`src/rtl/imem_dmem_port_arbiter_if.sv`:
```
// imem_dmem_port_arbiter_if
//   Bundles the fetch requester, data requester and single-port memory
//   signals of the instruction/data memory port arbiter.
//
//   Fetch side : i_req, i_addr -> i_ready ; i_rvalid, i_rdata back
//   Data side  : d_req, d_we, d_addr, d_wdata, d_be -> d_ready ;
//                d_rvalid, d_rdata back (reads only)
//   Memory side: mem_en, mem_we, mem_addr, mem_wdata, mem_be out ;
//                mem_rdata in, valid the cycle after a read issue
//
//   Handshake: a requester raises req with a stable payload and keeps both
//   stable until it sees ready=1 in the same cycle; req && ready in a cycle
//   is the transfer. Dropping req before ready is allowed and issues nothing.
//   Responses are a single-cycle rvalid pulse with no backpressure; rdata
//   keeps its last value afterwards.
//
//   slave  : the arbiter side
//   master : the core/memory side (testbench drives through this view)

interface imem_dmem_port_arbiter_if #(
    parameter int ADDR_W = 32,
    parameter int DATA_W = 32
);
    logic                  i_req;
    logic [ADDR_W-1:0]     i_addr;
    logic                  i_ready;
    logic                  i_rvalid;
    logic [DATA_W-1:0]     i_rdata;

    logic                  d_req;
    logic                  d_we;
    logic [ADDR_W-1:0]     d_addr;
    logic [DATA_W-1:0]     d_wdata;
    logic [DATA_W/8-1:0]   d_be;
    logic                  d_ready;
    logic                  d_rvalid;
    logic [DATA_W-1:0]     d_rdata;

    logic                  mem_en;
    logic                  mem_we;
    logic [ADDR_W-1:0]     mem_addr;
    logic [DATA_W-1:0]     mem_wdata;
    logic [DATA_W/8-1:0]   mem_be;
    logic [DATA_W-1:0]     mem_rdata;

    modport slave (
        input  i_req, i_addr,
        input  d_req, d_we, d_addr, d_wdata, d_be,
        input  mem_rdata,
        output i_ready, i_rvalid, i_rdata,
        output d_ready, d_rvalid, d_rdata,
        output mem_en, mem_we, mem_addr, mem_wdata, mem_be
    );

    modport master (
        output i_req, i_addr,
        output d_req, d_we, d_addr, d_wdata, d_be,
        output mem_rdata,
        input  i_ready, i_rvalid, i_rdata,
        input  d_ready, d_rvalid, d_rdata,
        input  mem_en, mem_we, mem_addr, mem_wdata, mem_be
    );
endinterface

```
`src/rtl/imem_dmem_port_arbiter.sv`:
```
// imem_dmem_port_arbiter
//   Shares one single-port synchronous memory (1-cycle read latency)
//   between the instruction-fetch and data requesters. Requests are only
//   accepted in IDLE; a read goes IDLE -> *_WAIT -> IDLE and returns
//   registered data with a one-cycle rvalid two cycles after acceptance.
//   Writes complete in the accept cycle and leave the block in IDLE.
//
// Parameters
//   ADDR_W    address width (must match the interface)
//   DATA_W    data width, multiple of 8 (must match the interface)
//   PRIO_MODE 0 = round-robin on simultaneous requests, 1 = data always wins
//
// Ports
//   clk         rising-edge clock
//   rst         synchronous active-high reset
//   bus         fetch/data/memory signal bundle (slave view)
//   dbg_state_o current FSM state: 0 IDLE, 1 I_WAIT, 2 D_WAIT

module imem_dmem_port_arbiter #(
    parameter int ADDR_W    = 32,
    parameter int DATA_W    = 32,
    parameter int PRIO_MODE = 0
) (
    input  logic                        clk,
    input  logic                        rst,
    imem_dmem_port_arbiter_if.slave     bus,
    output logic [1:0]                  dbg_state_o
);

    localparam logic [1:0] S_IDLE   = 2'd0;
    localparam logic [1:0] S_I_WAIT = 2'd1;
    localparam logic [1:0] S_D_WAIT = 2'd2;

    localparam logic GNT_FETCH = 1'b0;
    localparam logic GNT_DATA  = 1'b1;

    logic [1:0]        state_q, state_d;
    logic              last_grant_q, last_grant_d;
    logic              i_rvalid_q, i_rvalid_d;
    logic              d_rvalid_q, d_rvalid_d;
    logic [DATA_W-1:0] i_rdata_q, i_rdata_d;
    logic [DATA_W-1:0] d_rdata_q, d_rdata_d;

    logic              grant_i;
    logic              grant_d;

    // Grants only exist in IDLE and never while reset is asserted, so the
    // readies and the memory enable are quiet during reset and WAIT cycles.
    always_comb begin
        grant_i = 1'b0;
        grant_d = 1'b0;
        if (!rst && state_q == S_IDLE) begin
            if (bus.i_req && bus.d_req) begin
                // On a tie the side that did not win last time gets it,
                // unless data is configured as the fixed winner.
                if (PRIO_MODE == 1 || last_grant_q == GNT_FETCH) begin
                    grant_d = 1'b1;
                end else begin
                    grant_i = 1'b1;
                end
            end else begin
                grant_i = bus.i_req;
                grant_d = bus.d_req;
            end
        end
    end

    always_comb begin
        state_d      = state_q;
        last_grant_d = last_grant_q;
        case (state_q)
            S_IDLE: begin
                if (grant_i) begin
                    state_d      = S_I_WAIT;
                    last_grant_d = GNT_FETCH;
                end else if (grant_d) begin
                    last_grant_d = GNT_DATA;
                    if (!bus.d_we) begin
                        state_d = S_D_WAIT;
                    end
                end
            end
            S_I_WAIT: state_d = S_IDLE;
            S_D_WAIT: state_d = S_IDLE;
            default:  state_d = S_IDLE;
        endcase
    end

    // Memory data is valid in the WAIT cycle; capture it on the way back
    // to IDLE. rdata holds otherwise.
    always_comb begin
        i_rvalid_d = (state_q == S_I_WAIT);
        d_rvalid_d = (state_q == S_D_WAIT);
        i_rdata_d  = (state_q == S_I_WAIT) ? bus.mem_rdata : i_rdata_q;
        d_rdata_d  = (state_q == S_D_WAIT) ? bus.mem_rdata : d_rdata_q;
    end

    always_ff @(posedge clk) begin
        if (rst) begin
            state_q      <= S_IDLE;
            last_grant_q <= GNT_DATA;
            i_rvalid_q   <= 1'b0;
            d_rvalid_q   <= 1'b0;
            i_rdata_q    <= '0;
            d_rdata_q    <= '0;
        end else begin
            state_q      <= state_d;
            last_grant_q <= last_grant_d;
            i_rvalid_q   <= i_rvalid_d;
            d_rvalid_q   <= d_rvalid_d;
            i_rdata_q    <= i_rdata_d;
            d_rdata_q    <= d_rdata_d;
        end
    end

    assign bus.i_ready   = grant_i;
    assign bus.d_ready   = grant_d;
    assign bus.i_rvalid  = i_rvalid_q;
    assign bus.d_rvalid  = d_rvalid_q;
    assign bus.i_rdata   = i_rdata_q;
    assign bus.d_rdata   = d_rdata_q;

    assign bus.mem_en    = grant_i | grant_d;
    assign bus.mem_we    = grant_d & bus.d_we;
    assign bus.mem_addr  = grant_i ? bus.i_addr : (grant_d ? bus.d_addr : '0);
    assign bus.mem_wdata = grant_d ? bus.d_wdata : '0;
    assign bus.mem_be    = grant_d ? bus.d_be : '0;

    assign dbg_state_o   = state_q;

endmodule

```
`src/flat_wrapper.sv`:
```
// flat-port wrapper written by rule: the top's interface ports become plain ports
module imem_dmem_port_arbiter_flat 
#(
    parameter int ADDR_W    = 32,
    parameter int DATA_W    = 32,
    parameter int PRIO_MODE = 0
)
  (clk, rst, dbg_state_o, bus_i_req, bus_i_addr, bus_d_req, bus_d_we, bus_d_addr, bus_d_wdata, bus_d_be, bus_mem_rdata, bus_i_ready, bus_i_rvalid, bus_i_rdata, bus_d_ready, bus_d_rvalid, bus_d_rdata, bus_mem_en, bus_mem_we, bus_mem_addr, bus_mem_wdata, bus_mem_be);
  imem_dmem_port_arbiter_if #(.ADDR_W(ADDR_W), .DATA_W(DATA_W)) bus_i ();
  input  logic clk;
  input  logic rst;
  output logic [1:0] dbg_state_o;
  input wire logic [$bits(bus_i.i_req)-1:0] bus_i_req;
  input wire logic [$bits(bus_i.i_addr)-1:0] bus_i_addr;
  input wire logic [$bits(bus_i.d_req)-1:0] bus_d_req;
  input wire logic [$bits(bus_i.d_we)-1:0] bus_d_we;
  input wire logic [$bits(bus_i.d_addr)-1:0] bus_d_addr;
  input wire logic [$bits(bus_i.d_wdata)-1:0] bus_d_wdata;
  input wire logic [$bits(bus_i.d_be)-1:0] bus_d_be;
  input wire logic [$bits(bus_i.mem_rdata)-1:0] bus_mem_rdata;
  output wire logic [$bits(bus_i.i_ready)-1:0] bus_i_ready;
  output wire logic [$bits(bus_i.i_rvalid)-1:0] bus_i_rvalid;
  output wire logic [$bits(bus_i.i_rdata)-1:0] bus_i_rdata;
  output wire logic [$bits(bus_i.d_ready)-1:0] bus_d_ready;
  output wire logic [$bits(bus_i.d_rvalid)-1:0] bus_d_rvalid;
  output wire logic [$bits(bus_i.d_rdata)-1:0] bus_d_rdata;
  output wire logic [$bits(bus_i.mem_en)-1:0] bus_mem_en;
  output wire logic [$bits(bus_i.mem_we)-1:0] bus_mem_we;
  output wire logic [$bits(bus_i.mem_addr)-1:0] bus_mem_addr;
  output wire logic [$bits(bus_i.mem_wdata)-1:0] bus_mem_wdata;
  output wire logic [$bits(bus_i.mem_be)-1:0] bus_mem_be;
  assign bus_i.i_req = bus_i_req;
  assign bus_i.i_addr = bus_i_addr;
  assign bus_i.d_req = bus_d_req;
  assign bus_i.d_we = bus_d_we;
  assign bus_i.d_addr = bus_d_addr;
  assign bus_i.d_wdata = bus_d_wdata;
  assign bus_i.d_be = bus_d_be;
  assign bus_i.mem_rdata = bus_mem_rdata;
  assign bus_i_ready = bus_i.i_ready;
  assign bus_i_rvalid = bus_i.i_rvalid;
  assign bus_i_rdata = bus_i.i_rdata;
  assign bus_d_ready = bus_i.d_ready;
  assign bus_d_rvalid = bus_i.d_rvalid;
  assign bus_d_rdata = bus_i.d_rdata;
  assign bus_mem_en = bus_i.mem_en;
  assign bus_mem_we = bus_i.mem_we;
  assign bus_mem_addr = bus_i.mem_addr;
  assign bus_mem_wdata = bus_i.mem_wdata;
  assign bus_mem_be = bus_i.mem_be;
  imem_dmem_port_arbiter #(.ADDR_W(ADDR_W), .DATA_W(DATA_W), .PRIO_MODE(PRIO_MODE)) u_core (.clk(clk), .rst(rst), .bus(bus_i), .dbg_state_o(dbg_state_o));
endmodule
```
`config.mk`:
```
export PLATFORM = ihp-sg13g2
export DESIGN_NAME = imem_dmem_port_arbiter_flat
export DESIGN_NICKNAME = d
export VERILOG_FILES = /design/src/rtl/imem_dmem_port_arbiter_if.sv /design/src/rtl/imem_dmem_port_arbiter.sv /design/src/flat_wrapper.sv
export SDC_FILE = /design/constraint.sdc
export NUM_CORES = 1
export LEC_CHECK = 0
export ABC_AREA = 1
export ABC_CLOCK_PERIOD_IN_PS = 1470
export BUFFER_PORTS_ARGS = -buffer_cell sg13g2_buf_2
export CAP_MARGIN = 20
export CORE_UTILIZATION = 47
export DETAILED_ROUTE_END_ITERATION = 12
export PLACE_DENSITY = 0.85
export SYNTH_ARGS = -nofsm -noshare
export SYNTH_HDL_FRONTEND = slang
export SYNTH_SLANG_ARGS = --single-unit
```
`constraint.sdc`:
```
create_clock -name clk -period 1.47 [get_ports clk]
set_input_delay 0.294 -clock clk [delete_from_list [all_inputs] [get_ports clk]]
set_output_delay 0.294 -clock clk [all_outputs]
set_load 0.005 [all_outputs]
```
# ---- Word level (Yosys, flattened, before mapping)
# Index checks and enable logic that the tools add are counted.
dict set report word_totals {
  reg_bits 69
  inputBits 137
  out_inout_bits 140
  word_cells 39
}
dict set report op_classes {
  eq_ne 3
  n_mux 15
  bitwise_logic 4
  reduce_logical 10
}
# cell count
set op_table {}
lappend op_table {{$mux 32} 3}
lappend op_table {{$mux 1} 11}
lappend op_table {{$reduce_and 2->1} 3}
lappend op_table {{$mux 4} 1}
lappend op_table {{$reduce_or 3->1} 1}
lappend op_table {{$eq 2x1->1 const B} 1}
lappend op_table {{$eq 2x2->1 const B} 1}
lappend op_table {{$logic_and 1x1->1} 2}
lappend op_table {{$logic_not 2->1} 1}
lappend op_table {{$ne 2x1->1 const B} 1}
lappend op_table {{$not 1->1} 2}
lappend op_table {{$reduce_bool 2->1} 1}
lappend op_table {{$reduce_or 2->1} 1}
lappend op_table {{$and 1x1->1} 1}
lappend op_table {{$logic_not 1->1} 1}
lappend op_table {{$or 1x1->1} 1}

# ---- Longest topological paths before layout
dict set report depth {
  ltp_word 5
  mapped_depth 8
  depth_no_buf 5
}

# ---- Worst setup path before layout
# Ideal clock, no wire load.
dict set report synth_path {
  kind {in2out}
  start {input rst}
  end {output bus_mem_wdata[23]}
  arrival_time_ns 0.884
  setup_slack_ns 0.292
  stages 8
  path_buffers 3
  cell_sequence {buf_4 > nor2_1 > nand2_1 > nor2_2 > inv_2 > buf_4 > buf_4 > nor2b_1}
}
dict set report synth_via {
  elab_chain_cells 4
}
# item line
set synth_lines {}
lappend synth_lines {{from (decl)} flat_wrapper.sv:11} ;# input logic rst;
lappend synth_lines {{$logic_not 1->1} imem_dmem_port_arbiter.sv:52} ;# if (!rst && state_q == S_IDLE) begin
lappend synth_lines {{$logic_and 1x1->1} imem_dmem_port_arbiter.sv:52}
lappend synth_lines {{$mux 1} imem_dmem_port_arbiter.sv:52}
lappend synth_lines {{$mux 32} imem_dmem_port_arbiter.sv:126} ;# assign bus.mem_wdata = grant_d ? bus.d_wdata : '0;
lappend synth_lines {{to (decl)} flat_wrapper.sv:30} ;# output wire logic [$bits(bus_i.mem_wdata)-1:0] bus_mem_wdata;
# No other way between the ends.

# ---- Worst setup path after layout
dict set report layout_path {
  start {register u_core.state_q[0] (netlist: u_core.dbg_state_o[0])}
  end {output bus_mem_addr[7]}
}
dict set report layout_via {
  elab_chain_cells 5
}
# item line
set layout_lines {}
lappend layout_lines {{from (decl)} imem_dmem_port_arbiter.sv:37} ;# logic [1:0] state_q, state_d;
lappend layout_lines {{from (signal assigned)} imem_dmem_port_arbiter.sv:107} ;# state_q <= state_d;
lappend layout_lines {{$logic_not 2->1 (*)} imem_dmem_port_arbiter.sv:52}
lappend layout_lines {{$logic_and 1x1->1 (*)} imem_dmem_port_arbiter.sv:52}
lappend layout_lines {{$mux 1} imem_dmem_port_arbiter.sv:52}
lappend layout_lines {{$mux 32} imem_dmem_port_arbiter.sv:125} ;# assign bus.mem_addr = grant_i ? bus.i_addr : (grant_d ? bus.d_addr : '0);
lappend layout_lines {{$mux 32 (*)} imem_dmem_port_arbiter.sv:125}
lappend layout_lines {{to (decl)} flat_wrapper.sv:29} ;# output wire logic [$bits(bus_i.mem_addr)-1:0] bus_mem_addr;
# Mark *: on every way between the ends. The rest lies on a longest branch, timed or not.

==> impl_metrics.yaml <==
clocking:
  clkTransAtPathRegs_ns: 0.03
  clock_path_buffers: 2
  cts_root_buf: "buf_4"
  clock-sinks: 69
  numCtsBuffers: 17
  cts_tree: "done"
  insertion_delay_ns: 0.33
  cts.htree.levels: 4
placed_design:
  gp_congestion: 0.665
  place_ws_ns: 0.0307
  io_buffers: 276
  place_area_mm2: 0.00956
  hpwl_um: 18600
floorplanning:
  core.rowCount: 30
  nWellTaps: 0
  num_io_pins: 277
  die_area_mm2: 0.0232
  coreArea_mm2: 0.0132
  start_util: 0.488
  die_w_um: 152
  dieHeight_um: 152
routing:
  vias: 4344
  avgRoutedWirePerCell_um: 25.9
  firstDrtPassIters: 4
  viasPerCell: 5.07
  drcViolationCount: 0
  ant_nets: 0
  first_iter_violations: 202
  wirelength_um: 22200
timing:
  setup_viol: 10
  worst_pin_slew_ns: 0.193
  rsz0062_at_grt: "yes"
  hold_viol: 0
  slew_viol_final: 0
  setup_slack_ns: -0.0242
  fin_skew_ns: 0.00445
  drv_fanout: 1
  period_needed_ns: 1.49
  finalCritPeriodShare: 1.02
  max_freq_mhz: 669
  fin_tns_setup_ns: -0.140
  relSlewSlack: 0.923
global_routing:
  antenna_found_initial: 0
  grt_use_total: 0.125
  grt_max_degree: 17
  grt_pass1_vias: 4400
  overflow: 0
  grt_first_pass_wirelength_um: 32200
power_and_ir_drop:
  power.share.sequential: 0.568
  power.share.combinational: 0.141
  switching_share: 0.188
  p_int_mw: 3.85
  p_leak_nw: 251
  p_sw_mw: 0.890
  ir_drop_mv: 10.4
  fin_total_pwr_mw: 4.74
  clock_power_share: 0.291
  powerDensity_mw_per_mm2: 456
synthesis:
  synth-seq-area-share: 0.524
  ys.flop_type: "dfrbpq_1"
  ys_ff_latch: 69
  synth_top_cell_by_area: "dfrbpq_1"
  yosys_warnings: 1
  netlist_instances: 453
  yosysUniqueCellTypes: 15
  synth_area_leaders: "dfrbpq_1, nand2_1, nor2_1"
  synth_top_area_frac: 0.524
  avgSynthCellArea_um2: 14.2
  synth_area_mm2: 0.00645
  synth.most_common_cell: "nand2_1"
  synth_common_cells: "nand2_1, dfrbpq_1, nor2_1"
status:
  violations: "fanout limit, setup timing"
  status: "finished with violations"
layout:
  drive_above_1_share: 0.387
  area_growth_pct: 61.1
  stdcell_area_mm2: 0.0104
  nets: 985
  diodes: 0
worst_setup_path:
  crit_required_ns: 1.18
  cp_slowest_cell: "dfrbpq_2"
  reg2reg_from: "u_core.dbg_state_o[0]$_SDFFE_PP0P_"
  worst_path_largest_cell_delay_ns: 0.19
  arrival_ns: 1.20
  crit_buf_inv: 3
  critical_path.startpoint_type: "register"
  critPathMaxFanout: 7
  path_common_cell: "nand2_1"
  critical-path-top-delay-family: "simple AND/OR/NAND/NOR gates"
  crit_type: "register to output pin"
  startpoint: "u_core.dbg_state_o[0]$_SDFFE_PP0P_"
  crit_chain: "nor2_1, nand2_1, nor2_2, buf_8, buf_1, nand2_1, nand2_1, buf_2"
  end_kind: "output pin"
hold_path:
  hp-start: "bus_d_we"
  min_path_type: "input port to register"
flow_run:
  maxCapViolCount: 0
## cells by family (layout without fill, tap and decap cells)
| kind of cell | after synthesis | count (layout) | synth area share |
|---|---|---|---|
| buffers and inverters | 41 | 377 | 0.0495 |
| and+or+nand+nor | 309 | 309 | 0.379 |
| AOI/OAI and AO/OA | 33 | 33 | 0.0464 |
| other | 1 | 69 | 0.00112 |
| DFF | 69 | 69 | 0.524 |
## state kept, by name, indices dropped and copies added (netlist names)
name / flops
u_core.bus.d_rdata: 32
u_core.bus.i_rdata: 32
u_core.dbg_state_o: 2
u_core.bus.d_rvalid: 1
u_core.bus.i_rvalid: 1
u_core.last_grant_q: 1
## layout by cell type (no fill, tap or decap)
cell	instances
buf_2	286
nand2_1	133
nor2_1	69
tiehi	69
dfrbpq_1	68
buf_1	39
nor2b_1	35
nand3_1	32
a21oi_1	32
nor3_1	32
buf_8	27
inv_1	16
buf_4	5
nor2b_2	4
inv_2	2
nor2_2	2
inv_4	1
a21oi_2	1
nor3_2	1
nand2_2	1
buf_16	1
dfrbpq_2	1
## routing by layer
layer	vias up	routed length (um)	GRT usage	share of wire
Metal5	-	100	0.00211	0.0045
Metal1	2223	-	-	-
Metal3	119	9590	0.193	0.43
Metal2	1998	11700	0.312	0.53
Metal4	4	812	0.00687	0.037
## path summary, 6_finish.rpt
kind,end,slack (ns),cells after the start
worst max-delay path,bus_mem_addr[7],-0.02,8
worst min-delay path,u_core.dbg_state_o[1]$_SDFFE_PP0P_,0.11,2
worst max register to register,u_core.bus.d_rdata[4]$_SDFFE_PP0P_,0.28,8
worst min register to register,u_core.bus.d_rdata[25]$_SDFFE_PP0P_,0.30,2
## layout make-up
type / instances / area (um^2)
Sequential cell: 69 / 3380
Timing Repair Buffer: 341 / 3240
Fill cell: 598 / 2830
Multi-Input combinational cell: 342 / 2770
Tie cell: 69 / 501
Clock buffer: 17 / 392
Clock inverter: 11 / 59.9
Inverter: 8 / 52.6
## through the flow
step	cells	utilization	hold slack, ns
after floorplan	521	-	0.287
after CTS	850	0.768	0.0995
after detailed placement	815	0.723	0.290
final	857	0.786	0.106
after global placement	815	0.723	0.288
after global routing	857	0.786	0.101
## power by group through the flow
stage / Sequential, mW / Combinational, mW / Clock [mW]
after floorplan: 2.71 / 0.235 / 0
after global placement: 2.71 / 0.569 / 0
after detailed placement: 2.72 / 0.588 / 0
after CTS: 2.69 / 0.614 / 1.40
after global routing: 2.69 / 0.731 / 1.49
final: 2.69 / 0.667 / 1.38
## timing repair
| item | in CTS | in global routing |
|---|---|---|
| setup buffers | 7 | 7 |
| pin swaps | 3 | 9 |
| resized for setup | 24 | 27 |
| hold buffers | 0 | 0 |
| endpoints found under the setup margin | 48 | 57 |
Note: power is estimated with default switching activity, not from simulation.
